## src/rtl/irq_vector_sequencer.sv

```systemverilog
// Debounces the decoder's channel code, latches it as an interrupt vector and
// runs the irq / ack / end-of-interrupt handshake with the host.
module irq_vector_sequencer #(
    parameter int CW         = 4,
    parameter int STABLE_CYC = 3,
    parameter int TIMEOUT    = 16,
    parameter int CNT_W      = 8
) (
    input  logic             clk,
    input  logic             rst_n,
    input  logic             req_vld,
    input  logic [CW-1:0]    req_chan,
    input  logic             int_ack,
    input  logic             eoi,
    input  logic             clr_err,
    output logic             irq,
    output logic [CW-1:0]    vec_out,
    output logic             busy,
    output logic             timeout_err,
    output logic [CNT_W-1:0] grant_cnt
);

    localparam int TW = (TIMEOUT > 1) ? $clog2(TIMEOUT) : 1;
    localparam int SW = (STABLE_CYC > 0) ? $clog2(STABLE_CYC + 1) : 1;

    localparam logic [TW-1:0] TIMER_LAST = TW'(TIMEOUT - 1);
    localparam logic [SW-1:0] STAB_LAST  = SW'(STABLE_CYC - 1);

    typedef enum logic [1:0] {
        IDLE     = 2'd0,
        SETTLE   = 2'd1,
        WAIT_ACK = 2'd2,
        SERVICE  = 2'd3
    } state_t;

    state_t            state, state_nxt;
    logic [CW-1:0]     cand, cand_nxt;
    logic [SW-1:0]     stab, stab_nxt;
    logic [TW-1:0]     timer, timer_nxt;
    logic              irq_nxt;
    logic [CW-1:0]     vec_nxt;
    logic              err_set;
    logic              err_nxt;
    logic [CNT_W-1:0]  cnt_nxt;

    always_ff @(posedge clk or negedge rst_n) begin
        if (!rst_n) begin
            state       <= IDLE;
            cand        <= '0;
            stab        <= '0;
            timer       <= '0;
            irq         <= 1'b0;
            vec_out     <= '0;
            timeout_err <= 1'b0;
            grant_cnt   <= '0;
        end else begin
            state       <= state_nxt;
            cand        <= cand_nxt;
            stab        <= stab_nxt;
            timer       <= timer_nxt;
            irq         <= irq_nxt;
            vec_out     <= vec_nxt;
            timeout_err <= err_nxt;
            grant_cnt   <= cnt_nxt;
        end
    end

    always_comb begin
        state_nxt = state;
        cand_nxt  = cand;
        stab_nxt  = stab;
        timer_nxt = timer;
        irq_nxt   = irq;
        vec_nxt   = vec_out;
        cnt_nxt   = grant_cnt;
        err_set   = 1'b0;

        case (state)
            IDLE: begin
                irq_nxt = 1'b0;
                if (req_vld) begin
                    cand_nxt = req_chan;
                    stab_nxt = SW'(1);
                    if (STABLE_CYC == 1) begin
                        vec_nxt   = req_chan;
                        irq_nxt   = 1'b1;
                        timer_nxt = '0;
                        state_nxt = WAIT_ACK;
                    end else begin
                        state_nxt = SETTLE;
                    end
                end
            end

            SETTLE: begin
                // Any change of code restarts the run; the changed sample counts as the first.
                if (!req_vld) begin
                    state_nxt = IDLE;
                end else if (req_chan != cand) begin
                    cand_nxt = req_chan;
                    stab_nxt = SW'(1);
                end else if (stab == STAB_LAST) begin
                    vec_nxt   = cand;
                    irq_nxt   = 1'b1;
                    timer_nxt = '0;
                    state_nxt = WAIT_ACK;
                end else begin
                    stab_nxt = stab + SW'(1);
                end
            end

            WAIT_ACK: begin
                irq_nxt = 1'b1;
                if (int_ack) begin
                    irq_nxt   = 1'b0;
                    state_nxt = SERVICE;
                    if (grant_cnt != {CNT_W{1'b1}}) begin
                        cnt_nxt = grant_cnt + CNT_W'(1);
                    end
                end else if (timer == TIMER_LAST) begin
                    irq_nxt   = 1'b0;
                    err_set   = 1'b1;
                    state_nxt = IDLE;
                end else begin
                    timer_nxt = timer + TW'(1);
                end
            end

            SERVICE: begin
                irq_nxt = 1'b0;
                if (eoi) begin
                    state_nxt = IDLE;
                end
            end

            default: begin
                irq_nxt   = 1'b0;
                state_nxt = IDLE;
            end
        endcase

        // A timeout in the same cycle as a clear leaves the flag set.
        if (err_set) begin
            err_nxt = 1'b1;
        end else if (clr_err) begin
            err_nxt = 1'b0;
        end else begin
            err_nxt = timeout_err;
        end
    end

    assign busy = (state != IDLE);

endmodule

```

## config.mk

```make
export PLATFORM = asap7
export DESIGN_NAME = irq_vector_sequencer
export DESIGN_NICKNAME = d
export VERILOG_FILES = /design/src/rtl/irq_vector_sequencer.sv
export SDC_FILE = /design/constraint.sdc
export NUM_CORES = 1
export LEC_CHECK = 0
export BUFFER_PORTS_ARGS = -buffer_cell BUFx2_ASAP7_75t_R
export CAP_MARGIN = 40
export CELL_PAD_IN_SITES_DETAIL_PLACEMENT = 1
export CELL_PAD_IN_SITES_GLOBAL_PLACEMENT = 2
export CORE_ASPECT_RATIO = 0.6
export CORE_MARGIN = 1.5
export CORE_UTILIZATION = 35
export CORNER = WC
export CTS_BUF_LIST = BUFx16f_ASAP7_75t_R
export DETAILED_ROUTE_END_ITERATION = 8
export PLACE_DENSITY_LB_ADDON = 0.2
export REMOVE_ABC_BUFFERS = 1
export SYNTH_ARGS = -nofsm -noshare
export SYNTH_HDL_FRONTEND = slang
export SYNTH_SLANG_ARGS = --single-unit
export TNS_END_PERCENT = 5
```

## constraint.sdc

```tcl
# times in ps, capacitances in fF
create_clock -name clk -period 460 [get_ports clk]
set_input_delay 46 -clock clk [delete_from_list [all_inputs] [get_ports clk]]
set_output_delay 46 -clock clk [all_outputs]
set_load 5 [all_outputs]
```

* Word level (Yosys, flattened, before mapping)
Index checks and enable logic that the tools add are counted.
Cells by class: eq/ne operators 19, add/subtract/negate cells 3, muxes and demuxes 33, bitwise gates (word level) 1, reductions and logical operators 13
Operators by type and width (count):
- $mux W4 | 8
- $mux W2 | 10
- $ne A2 B2 Y1 const B | 8
- $pmux W4 S2 | 2
- $ne A3 B3 Y1 const B | 4
- $reduce_and A4 Y1 | 3
- $mux W1 | 10
- $add A8 B1 Y8 const B | 1
- $ne A8 B8 Y1 const B | 1
- $pmux W2 S4 | 1
- $reduce_bool A2 Y1 | 4
- $eq A2 B2 Y1 const B | 3
- $reduce_and A3 Y1 | 2
- $reduce_and A6 Y1 | 1
- $reduce_and A5 Y1 | 1
- $add A4 B1 Y4 const B | 1
- $eq A4 B4 Y1 const B | 1
- $ne A4 B4 Y1 | 1
- $pmux W2 S2 | 1
- $pmux W1 S3 | 1
- $add A2 B1 Y2 const B | 1
- $eq A2 B1 Y1 const B | 1
- $logic_not A2 Y1 | 1
- $reduce_or A2 Y1 | 1
- $not A1 Y1 | 1
Storage, ports and cells: flip-flop bits (word level) 26, output and inout port bits 15, input port bits 10, logic and storage cells 77

* Depth between registers and ports, before layout
Gate-level depths: netlist (run 1).
word-level depth 5, gate-level depth with buffers 6

* Worst setup path after synthesis (run 1)
OpenSTA, ideal clock, no wires.
path kind register -> register, start reg grant_cnt[2], end reg grant_cnt[3], arrival 336.4 ps, data required time 419.9 ps, buffers on the path 0, period minus slack after synthesis 376.5 ps, setup time 40.1 ps, stages on the path, launching flop included 5, path slack 83.5 ps, cells stage by stage DFFASRHQNx1 > OR5x1 > OR4x2 > AND4x2 > AOI22x1
Between the ends: cells in the longest elaborated chain, start to end 2
Ends and longest elaborated chain:
- from (decl) | line 20 | output logic [CNT_W-1:0] grant_cnt
- from (signal assigned) | line 64 | grant_cnt <= cnt_nxt;
- parallel branches: the longest is 2 deep, another holds $add A8 B1 Y8
Several ways; the timed one is not identified. A chain may end at the register's enable or synchronous reset.

* Worst setup path after layout (run 1)
Ends and elaborated chain as after synthesis.

==> results of run 1 <==
==> logic make-up after synthesis <==
family | share of synthesized area (%)
compound gates | 15.53
flops | 47.94
xor+xnor | 4.823
buf+inv | 7.305
simple gates | 24.18
other cells | 0.2128
==> path summary, 6_finish.rpt <==
| check | from | end | slack (ps) | depth (start not counted) |
|---|---|---|---|---|
| max | grant_cnt[2] | grant_cnt[3] | 63 | 4 |
| min | clr_err | timeout_err | 4 | 2 |
| max reg2reg | grant_cnt[2] | grant_cnt[3] | 63 | 4 |
| min reg2reg | timeout_err | timeout_err | 82 | 1 |
| max in group asynchronous | rst_n | vec_out[1] | 397 | 1 |
| min in group asynchronous | rst_n | grant_cnt[7] | 28 | 1 |
==> stage by stage <==
stage | utilization, % | instances
after floorplan | - | 163
after global placement | 43.56 | 232
after detailed placement | 43.56 | 232
after CTS | 45.38 | 236
after global routing | 45.38 | 236
final | 45.38 | 236
==> critical path: cells and delay by family, from the launching register on <==
kind	cells	cell delay, ps
DFF	1	115
AOI/OAI and AO/OA	1	22
and+or+nand+nor	3	224
==> registers in the layout, summed over array words and instances, names as in the netlist <==
name         count
cand             4
grant_cnt        8
irq              1
stab             2
state            2
timeout_err      1
timer            4
vec_out          4
==> power groups by stage <==
stage	Combinational [mW]	Clock, mW	Sequential [mW]
final	0.105	0.0552	0.0961
after global routing	0.110	0.0571	0.0982
after CTS	0.106	0.0555	0.0961
after detailed placement	0.105	0	0.0970
after global placement	0.104	0	0.0966
after floorplan	0.0798	0	0.0966
==> layer usage <==
layer / global-route usage, % / vias up / wire length, µm
M1: - / 563 / -
M3: 8.567 / 88 / 192
M4: 2.005 / 20 / 37
M6: 0 / 0 / 0
M5: 1.251 / 0 / 14
M2: 11.26 / 857 / 180
M7: 0 / - / 0
==> cells in the mapped netlist (all sizes together) (3+ instances only) <==
| cell type | n |
|---|---|
| AO21 | 10 |
| AOI21 | 8 |
| OR3 | 6 |
| OA21 | 3 |
| INV | 24 |
| XOR2 | 4 |
| BUF | 6 |
| NOR2 | 10 |
| AND3 | 10 |
| AND5 | 4 |
| NAND2 | 7 |
| AND4 | 4 |
| OR4 | 6 |
| DFFASRHQN | 26 |
==> area by class of cell <==
class	count	area share, %
multi-input cells	87	36.01
flip-flops and latches	26	38.76
inverters	24	4.186
tie cells	26	4.472
repair buffers	27	7.741
well taps	42	4.817
clock buffers	3	3.784
clock inverters	1	0.2294
==> impl_metrics.prom, run 1 <==
# TYPE chip_impl_metric gauge
chip_impl_metric{name="fmax",unit="MHz"} 2516
chip_impl_metric{name="clock_tree.htree_level_count",unit=""} 1
chip_impl_metric{name="tns",unit="ps"} 0
chip_impl_metric{name="irDropWorstVdd",unit="mV"} 3.365
chip_impl_info{name="kind_of_end_point_of_the_critical_path",value="flop"} 1
chip_impl_metric{name="global_route.overflow_total",unit=""} 0
chip_impl_metric{name="finalWorstSetupSlack",unit="ps"} 62.53
chip_impl_metric{name="total_power",unit="mW"} 0.2564
chip_impl_info{name="critical_path.startpoint_type",value="flop"} 1
chip_impl_metric{name="crit_path_max_incr_delay",unit="ps"} 115
chip_impl_metric{name="pwr-share-clk",unit="%"} 21.5
chip_impl_metric{name="fp.dieW",unit="µm"} 12.89
chip_impl_info{name="rsz_0062_raised_after_global_routing",value="no"} 1
chip_impl_metric{name="drt-vias-per-instance",unit=""} 6.475
chip_impl_metric{name="yosys.area.top_type_share",unit="%"} 47.94
chip_impl_info{name="layout_common_cells",value="27 x BUFx2, 26 x DFFASRHQNx1, 26 x TIEHIx1"} 1
chip_impl_metric{name="floorplan.initialDensity",unit="%"} 36.69
chip_impl_metric{name="clock_skew",unit="ps"} 3.055
chip_impl_metric{name="slew_headroom",unit="%"} 43.82
chip_impl_info{name="ys.flop_type",value="DFFASRHQNx1"} 1
chip_impl_metric{name="combined_area_of_all_synthesized_cells",unit="µm²"} 20.56
chip_impl_metric{name="gp_routability_congestion",unit=""} 0.5723
chip_impl_metric{name="post_detailed_placement_cell_area",unit="µm²"} 24.41
chip_impl_metric{name="cts-hold-fix-buffers",unit=""} 0
chip_impl_metric{name="detailed_router_s_first_iteration_violation_count",unit=""} 77
chip_impl_metric{name="post-route-min-period",unit="ps"} 397.5
chip_impl_metric{name="worstPathArrival",unit="ps"} 415
chip_impl_metric{name="worst_hold_slack",unit="ps"} 4.087
chip_impl_metric{name="numPortBuffers",unit=""} 24
chip_impl_metric{name="synth.yosys.warnings",unit=""} 1
chip_impl_metric{name="core_region_area",unit="µm²"} 56.03
chip_impl_metric{name="design_area",unit="µm²"} 25.43
chip_impl_metric{name="clock_sinks",unit=""} 26
chip_impl_metric{name="drt_wl_total",unit="µm"} 424
chip_impl_metric{name="design.portCount",unit=""} 25
chip_impl_info{name="clock_root_buffer",value="BUFx16f"} 1
chip_impl_metric{name="dr.pass1.iters",unit=""} 2
chip_impl_metric{name="final_min_period_over_clock_period",unit="%"} 86.41
chip_impl_metric{name="clockBufferDepth",unit=""} 2
chip_impl_metric{name="gates_resized_cts_repair",unit=""} 0
chip_impl_info{name="tritoncts",value="done"} 1
chip_impl_metric{name="post-route-drc-count",unit=""} 0
chip_impl_metric{name="share_of_post_route_cells_with_drive_strength_above_1",unit="%"} 23.20
chip_impl_metric{name="layout.filler_cells",unit=""} 374
chip_impl_metric{name="synthArstFlopShare",unit="%"} 100.0
chip_impl_info{name="critPathSlowestCell",value="DFFASRHQNx1"} 1
chip_impl_metric{name="p_int",unit="mW"} 0.1545
chip_impl_metric{name="place_worst_setup_slack",unit="ps"} 64.82
chip_impl_metric{name="power_frac_seq",unit="%"} 37.5
chip_impl_metric{name="synth_seq_cells",unit=""} 26
chip_impl_metric{name="switching_power",unit="mW"} 0.1016
chip_impl_info{name="crit_type",value="reg -> reg"} 1
chip_impl_metric{name="syn-instance-count",unit=""} 144
chip_impl_metric{name="multiInputGateArea",unit="µm²"} 9.156
chip_impl_metric{name="power_switching_share",unit="%"} 39.64
chip_impl_metric{name="flow.area_growth_from_synthesis",unit="%"} 23.69
chip_impl_metric{name="slew_violations",unit=""} 0
chip_impl_metric{name="diodes",unit=""} 0
chip_impl_info{name="outcome",value="completed"} 1
chip_impl_metric{name="dpl.hpwl",unit="µm"} 330
chip_impl_metric{name="required",unit="ps"} 477
chip_impl_metric{name="synth.avg_cell_area",unit="µm²"} 0.1428
chip_impl_info{name="synth_area_leaders",value="DFFASRHQNx1 48%, INVx1 4.9%, AOI21x1 4.5%"} 1
chip_impl_metric{name="grt_max_degree",unit=""} 27
chip_impl_metric{name="first_global_vias",unit=""} 1425
chip_impl_metric{name="post-cts-setup-buffers",unit=""} 0
chip_impl_info{name="yosys.area.top_type",value="DFFASRHQNx1"} 1
chip_impl_metric{name="path_max_fanout",unit=""} 5
chip_impl_metric{name="timing.final.hold_violations",unit=""} 0
chip_impl_metric{name="setup-violations-final",unit=""} 0
chip_impl_metric{name="measured_slew_at_the_worst_slew_check_pin",unit="ps"} 179.8
chip_impl_metric{name="power-per-cell-area",unit="mW/mm²"} 10080
chip_impl_metric{name="storage_element_area",unit="µm²"} 9.856
chip_impl_metric{name="worst_skew_pair.late_latency",unit="ps"} 52
chip_impl_info{name="layout.cells.most_common",value="BUFx2"} 1
chip_impl_metric{name="cap_violations",unit=""} 0
chip_impl_info{name="crit_chain",value="OR5x1 > OR4x2 > AND4x2 > AOI22x1"} 1
chip_impl_info{name="holdCritPathClass",value="in -> reg"} 1
chip_impl_metric{name="ant_nets_after_route",unit=""} 0
chip_impl_metric{name="grtUsageTotal",unit="%"} 4.706
chip_impl_metric{name="dieArea",unit="µm²"} 115.2
chip_impl_metric{name="grt_pass1_wl",unit="µm"} 690
chip_impl_metric{name="vias",unit=""} 1528
chip_impl_metric{name="leakagePower",unit="nW"} 237.0
chip_impl_metric{name="rows",unit=""} 21
chip_impl_metric{name="ys_types",unit=""} 29
chip_impl_metric{name="cts_buffers",unit=""} 3
chip_impl_metric{name="clk_pin_slew",unit="ps"} 18
chip_impl_metric{name="seq_area_frac_synth",unit="%"} 47.94
chip_impl_metric{name="layout.nets",unit=""} 205
chip_impl_metric{name="power_frac_comb",unit="%"} 41.0
chip_impl_metric{name="routedWlPerCell",unit="µm"} 1.797
chip_impl_metric{name="dieHeight",unit="µm"} 8.936
No activity file was read; power rests on OpenSTA's default activity.
==> run 2, diff against run 1 <==
--- a/config.mk
+++ b/config.mk
@@ -11,7 +11,7 @@
 export CELL_PAD_IN_SITES_GLOBAL_PLACEMENT = 2
 export CORE_ASPECT_RATIO = 0.6
 export CORE_MARGIN = 1.5
-export CORE_UTILIZATION = 35
+export CORE_UTILIZATION = 38
 export CORNER = WC
 export CTS_BUF_LIST = BUFx16f_ASAP7_75t_R
 export DETAILED_ROUTE_END_ITERATION = 8
==> impl_metrics.prom, run 2 (same netlist as run 1, synthesis figures left out) <==
# TYPE chip_impl_metric gauge
chip_impl_info{name="outcome",value="completed"} 1
chip_impl_info{name="kind_of_end_point_of_the_critical_path",value="flop"} 1
chip_impl_metric{name="multiInputGateArea",unit="µm²"} 9.156
chip_impl_info{name="layout.cells.most_common",value="BUFx2"} 1
chip_impl_metric{name="clock_sinks",unit=""} 26
chip_impl_metric{name="worstPathArrival",unit="ps"} 416
chip_impl_metric{name="setup-violations-final",unit=""} 0
chip_impl_metric{name="grtUsageTotal",unit="%"} 4.965
chip_impl_metric{name="flow.area_growth_from_synthesis",unit="%"} 23.40
chip_impl_metric{name="dieArea",unit="µm²"} 108.7
chip_impl_metric{name="leakagePower",unit="nW"} 237.0
chip_impl_metric{name="rows",unit=""} 20
chip_impl_metric{name="slew_violations",unit=""} 0
chip_impl_info{name="critPathSlowestCell",value="DFFASRHQNx1"} 1
chip_impl_metric{name="floorplan.initialDensity",unit="%"} 40.29
chip_impl_metric{name="irDropWorstVdd",unit="mV"} 3.041
chip_impl_metric{name="clk_pin_slew",unit="ps"} 17
chip_impl_info{name="critical_path.startpoint_type",value="flop"} 1
chip_impl_info{name="clock_root_buffer",value="BUFx16f"} 1
chip_impl_metric{name="dpl.hpwl",unit="µm"} 320.8
chip_impl_metric{name="layout.filler_cells",unit=""} 352
chip_impl_metric{name="slew_headroom",unit="%"} 43.57
chip_impl_metric{name="grt_max_degree",unit=""} 27
chip_impl_metric{name="design.portCount",unit=""} 25
chip_impl_metric{name="crit_path_max_incr_delay",unit="ps"} 117
chip_impl_metric{name="finalWorstSetupSlack",unit="ps"} 62.75
chip_impl_metric{name="ant_nets_after_route",unit=""} 0
chip_impl_metric{name="gates_resized_cts_repair",unit=""} 0
chip_impl_metric{name="dr.pass1.iters",unit=""} 2
chip_impl_metric{name="global_route.overflow_total",unit=""} 0
chip_impl_info{name="layout_common_cells",value="27 x BUFx2, 26 x DFFASRHQNx1, 26 x TIEHIx1"} 1
chip_impl_info{name="top_register",value="grant_cnt"} 1
chip_impl_metric{name="clock_skew",unit="ps"} 2.747
chip_impl_metric{name="path_max_fanout",unit=""} 5
chip_impl_metric{name="detailed_router_s_first_iteration_violation_count",unit=""} 48
chip_impl_info{name="crit_chain",value="OR5x1 > OR4x2 > AND4x2 > AOI22x1"} 1
chip_impl_metric{name="largest_register_ffs",unit=""} 8
chip_impl_metric{name="dieHeight",unit="µm"} 8.697
chip_impl_info{name="crit_type",value="reg -> reg"} 1
chip_impl_metric{name="share_of_post_route_cells_with_drive_strength_above_1",unit="%"} 23.20
chip_impl_metric{name="final_min_period_over_clock_period",unit="%"} 86.36
chip_impl_metric{name="post-route-drc-count",unit=""} 0
chip_impl_metric{name="worst_skew_pair.late_latency",unit="ps"} 52
chip_impl_metric{name="numPortBuffers",unit=""} 24
chip_impl_info{name="rsz_0062_raised_after_global_routing",value="no"} 1
chip_impl_metric{name="place_worst_setup_slack",unit="ps"} 64.41
chip_impl_metric{name="layout.nets",unit=""} 205
chip_impl_metric{name="core_region_area",unit="µm²"} 51.03
chip_impl_metric{name="required",unit="ps"} 479
chip_impl_metric{name="clock_tree.htree_level_count",unit=""} 1
chip_impl_metric{name="first_global_vias",unit=""} 1387
chip_impl_metric{name="fmax",unit="MHz"} 2517
chip_impl_metric{name="tns",unit="ps"} 0
chip_impl_info{name="tritoncts",value="done"} 1
chip_impl_metric{name="post-route-min-period",unit="ps"} 397.2
chip_impl_metric{name="drt_wl_total",unit="µm"} 423
chip_impl_metric{name="gp_routability_congestion",unit=""} 0.5650
chip_impl_metric{name="measured_slew_at_the_worst_slew_check_pin",unit="ps"} 180.6
chip_impl_metric{name="fp.dieW",unit="µm"} 12.50
chip_impl_metric{name="cts-hold-fix-buffers",unit=""} 0
chip_impl_metric{name="clockBufferDepth",unit=""} 2
chip_impl_metric{name="post-cts-setup-buffers",unit=""} 0
chip_impl_metric{name="routedWlPerCell",unit="µm"} 1.808
chip_impl_info{name="worst_path_dominant_cell_family",value="simple AND/OR/NAND/NOR gates"} 1
chip_impl_metric{name="storage_element_area",unit="µm²"} 9.856
chip_impl_metric{name="drt-vias-per-instance",unit=""} 6.338
chip_impl_metric{name="crit_buf_inv",unit=""} 0
chip_impl_metric{name="diodes",unit=""} 0
chip_impl_metric{name="vias",unit=""} 1483
chip_impl_metric{name="timing.final.hold_violations",unit=""} 0
chip_impl_metric{name="power-per-cell-area",unit="mW/mm²"} 10130
chip_impl_metric{name="cts_buffers",unit=""} 3
chip_impl_metric{name="grt_pass1_wl",unit="µm"} 686
chip_impl_info{name="holdCritPathClass",value="in -> reg"} 1
chip_impl_metric{name="cap_violations",unit=""} 0
-- run 2: cell counts in the layout (fill, tap and decap cells not counted) --
No cell type changed its count.
-- run 2: per-layer routing --
layer	global-route usage (%)	wire length, µm	vias to the layer above
M1	-	-	563
M2	12.10	192	847
M3	8.859	188	58
M4	2.356	31	15
M5	1.144	11	0
M6	0	0	0
M7	0	0	-
-- run 2: cell type report --
| class | count | area share, % |
|---|---|---|
| inverter | 24 | 4.195 |
| multi-input combinational | 87 | 36.09 |
| tie | 26 | 4.483 |
| clock inverter | 1 | 0.2299 |
| clock buffer | 3 | 3.793 |
| timing repair buffer | 27 | 7.759 |
| sequential | 26 | 38.85 |
| tap | 40 | 4.598 |
-- run 2: final timing paths --
check / start / end / slack, ps / cells after the start
setup / recovery: grant_cnt[2] / grant_cnt[3] / 63 / 4
hold / removal: clr_err / timeout_err / 6 / 2
setup reg to reg: grant_cnt[2] / grant_cnt[3] / 63 / 4
hold reg to reg: timeout_err / timeout_err / 83 / 1
max in group asynchronous: rst_n / timer[2] / 395 / 1
min in group asynchronous: rst_n / grant_cnt[5] / 28 / 1
-- run 2: report_power, final --
part	internal, mW	switching [mW]	total, mW
sequential	0.0750	0.0217	0.0967
combinational	0.0438	0.0614	0.105
clock	0.0358	0.0190	0.0548
-- run 2: per-stage QoR --
stage	cell area, µm²	utilization [%]	hold slack, ps	power, mW	cells
after floorplan	21.21	-	17.75	0.1764	163
after global placement	24.35	47.71	62.34	0.2008	230
after detailed placement	24.35	47.71	62.62	0.2026	230
after CTS	25.37	49.71	5.614	0.2583	234
after global routing	25.37	49.71	5.887	0.2664	234
final	25.37	49.71	6.119	0.2569	234
==> run 3, diff against run 2 <==
--- a/config.mk
+++ b/config.mk
@@ -15,7 +15,7 @@
 export CORNER = WC
 export CTS_BUF_LIST = BUFx16f_ASAP7_75t_R
 export DETAILED_ROUTE_END_ITERATION = 8
-export PLACE_DENSITY_LB_ADDON = 0.2
+export PLACE_DENSITY = 0.86
 export REMOVE_ABC_BUFFERS = 1
 export SYNTH_ARGS = -nofsm -noshare
 export SYNTH_HDL_FRONTEND = slang
==> impl_metrics.prom, run 3 (same netlist as run 1, synthesis figures left out) <==
# TYPE chip_impl_metric gauge
chip_impl_metric{name="gates_resized_cts_repair",unit=""} 0
chip_impl_metric{name="worst_skew_pair.late_latency",unit="ps"} 51
chip_impl_metric{name="final_min_period_over_clock_period",unit="%"} 86.93
chip_impl_metric{name="post_detailed_placement_cell_area",unit="µm²"} 24.35
chip_impl_metric{name="rows",unit=""} 20
chip_impl_metric{name="dpl.hpwl",unit="µm"} 326.6
chip_impl_metric{name="worst_hold_slack",unit="ps"} 5.993
chip_impl_metric{name="dieArea",unit="µm²"} 108.7
chip_impl_metric{name="fp.dieW",unit="µm"} 12.50
chip_impl_metric{name="ant_nets_after_route",unit=""} 0
chip_impl_metric{name="vias",unit=""} 1459
chip_impl_metric{name="numPortBuffers",unit=""} 24
chip_impl_metric{name="path_max_fanout",unit=""} 5
chip_impl_metric{name="whs_path_depth",unit=""} 2
chip_impl_metric{name="cts-hold-fix-buffers",unit=""} 0
chip_impl_metric{name="cts_buffers",unit=""} 3
chip_impl_info{name="critical_path.startpoint_type",value="flop"} 1
chip_impl_metric{name="power-per-cell-area",unit="mW/mm²"} 10090
chip_impl_metric{name="drt-vias-per-instance",unit=""} 6.235
chip_impl_metric{name="floorplan.initialDensity",unit="%"} 40.29
chip_impl_metric{name="slew_violations",unit=""} 0
chip_impl_metric{name="grt_max_degree",unit=""} 27
chip_impl_metric{name="global_route.overflow_total",unit=""} 0
chip_impl_info{name="clock_root_buffer",value="BUFx16f"} 1
chip_impl_metric{name="irDropWorstVdd",unit="mV"} 3.218
chip_impl_metric{name="drt_wl_total",unit="µm"} 418
chip_impl_metric{name="clk_pin_slew",unit="ps"} 17
chip_impl_metric{name="clock_sinks",unit=""} 26
chip_impl_metric{name="rr_worst_depth",unit=""} 4
chip_impl_metric{name="clock_skew",unit="ps"} 2.546
chip_impl_metric{name="fmax",unit="MHz"} 2501
chip_impl_info{name="rsz_0062_raised_after_global_routing",value="no"} 1
chip_impl_metric{name="dr.pass1.iters",unit=""} 3
chip_impl_metric{name="post-route-drc-count",unit=""} 0
chip_impl_info{name="crit_chain",value="OR5x1 > OR4x2 > AND4x2 > AOI22x1"} 1
chip_impl_info{name="critPathSlowestCell",value="DFFASRHQNx1"} 1
chip_impl_metric{name="clock_tree.htree_level_count",unit=""} 1
chip_impl_metric{name="dieHeight",unit="µm"} 8.697
chip_impl_metric{name="timing.final.hold_violations",unit=""} 0
chip_impl_metric{name="clockBufferDepth",unit=""} 2
chip_impl_metric{name="cap_violations",unit=""} 0
chip_impl_info{name="holdCritPathClass",value="in -> reg"} 1
chip_impl_metric{name="worstPathArrival",unit="ps"} 417
chip_impl_metric{name="grtUsageTotal",unit="%"} 4.917
chip_impl_metric{name="routedWlPerCell",unit="µm"} 1.786
chip_impl_metric{name="detailed_router_s_first_iteration_violation_count",unit=""} 26
chip_impl_metric{name="required",unit="ps"} 477
chip_impl_metric{name="setup-violations-final",unit=""} 0
chip_impl_metric{name="diodes",unit=""} 0
chip_impl_metric{name="flow.area_growth_from_synthesis",unit="%"} 23.40
chip_impl_metric{name="crit_path_max_incr_delay",unit="ps"} 117
chip_impl_metric{name="layout.nets",unit=""} 205
chip_impl_metric{name="post-cts-setup-buffers",unit=""} 0
chip_impl_metric{name="first_global_vias",unit=""} 1425
chip_impl_info{name="kind_of_end_point_of_the_critical_path",value="flop"} 1
chip_impl_metric{name="slew_headroom",unit="%"} 44.87
chip_impl_metric{name="gp_routability_congestion",unit=""} 0.5434
chip_impl_metric{name="design.portCount",unit=""} 25
chip_impl_metric{name="core_region_area",unit="µm²"} 51.03
chip_impl_metric{name="tns",unit="ps"} 0
chip_impl_info{name="top_register",value="grant_cnt"} 1
chip_impl_metric{name="layout.core_utilization",unit="%"} 49.71
chip_impl_info{name="outcome",value="completed"} 1
chip_impl_info{name="layout.cells.most_common",value="BUFx2"} 1
chip_impl_info{name="crit_type",value="reg -> reg"} 1
chip_impl_metric{name="leakagePower",unit="nW"} 237.0
chip_impl_metric{name="measured_slew_at_the_worst_slew_check_pin",unit="ps"} 176.4
chip_impl_info{name="layout_common_cells",value="27 x BUFx2, 26 x DFFASRHQNx1, 26 x TIEHIx1"} 1
chip_impl_metric{name="largest_register_ffs",unit=""} 8
chip_impl_info{name="tritoncts",value="done"} 1
chip_impl_metric{name="grt_pass1_wl",unit="µm"} 685
chip_impl_metric{name="share_of_post_route_cells_with_drive_strength_above_1",unit="%"} 23.20
chip_impl_metric{name="design_area",unit="µm²"} 25.37
chip_impl_metric{name="post-route-min-period",unit="ps"} 399.9
run 3: cell counts in the layout (fill, tap and decap cells not counted):
No cell type changed its count.
run 3: worst paths after layout:
kind,from,endpoint,slack (ps)
min in group asynchronous,rst_n,grant_cnt[7],28
max in group asynchronous,rst_n,vec_out[1],397
worst max-delay path,grant_cnt[2],grant_cnt[3],60
worst max register to register,grant_cnt[2],grant_cnt[3],60
worst min register to register,timeout_err,timeout_err,82
worst min-delay path,clr_err,timeout_err,6
run 3: routing by layer:
metal | vias up | share of wire, % | global-route usage (%) | routed length (µm)
M4 | 21 | 5.0 | 1.720 | 21
M3 | 54 | 46 | 8.859 | 194
M6 | 0 | 0 | 0 | 0
M7 | - | 0 | 0 | 0
M2 | 819 | 43 | 11.77 | 181
M5 | 0 | 5.0 | 1.906 | 21
M1 | 565 | - | - | -
run 3: stage by stage:
step | std cells | power (mW) | setup WS [ps]
after global placement | 230 | 0.2010 | 70.14
final | 234 | 0.2559 | 60.13
after global routing | 234 | 0.2652 | 48.56
after CTS | 234 | 0.2575 | 61.31
after detailed placement | 230 | 0.2025 | 62.79
after floorplan | 163 | 0.1764 | 67.98
run 3: layout make-up:
| class | instances | area (µm²) |
|---|---|---|
| Multi-Input combinational cell | 87 | 9.156 |
| Clock buffer | 3 | 0.9623 |
| Fill cell | 343 | 25.66 |
| Tap cell | 40 | 1.166 |
| Sequential cell | 26 | 9.856 |
| Timing Repair Buffer | 27 | 1.968 |
| Inverter | 24 | 1.064 |
| Clock inverter | 1 | 0.05832 |
| Tie cell | 26 | 1.137 |
run 3: worst max-delay path, delay by kind of cell (launching register included):
family	cells	cell delay (ps)
AOI/OAI and AO/OA	1	22
DFF	1	117
and+or+nand+nor	3	225
run 3: where the power goes:
part | total, mW | switching (mW) | leakage, nW | internal (mW)
sequential | 0.0962 | 0.0212 | 67.4 | 0.0750
combinational | 0.105 | 0.0614 | 148 | 0.0438
clock | 0.0544 | 0.0186 | 21.9 | 0.0358
total | 0.256 | 0.101 | 237 | 0.155
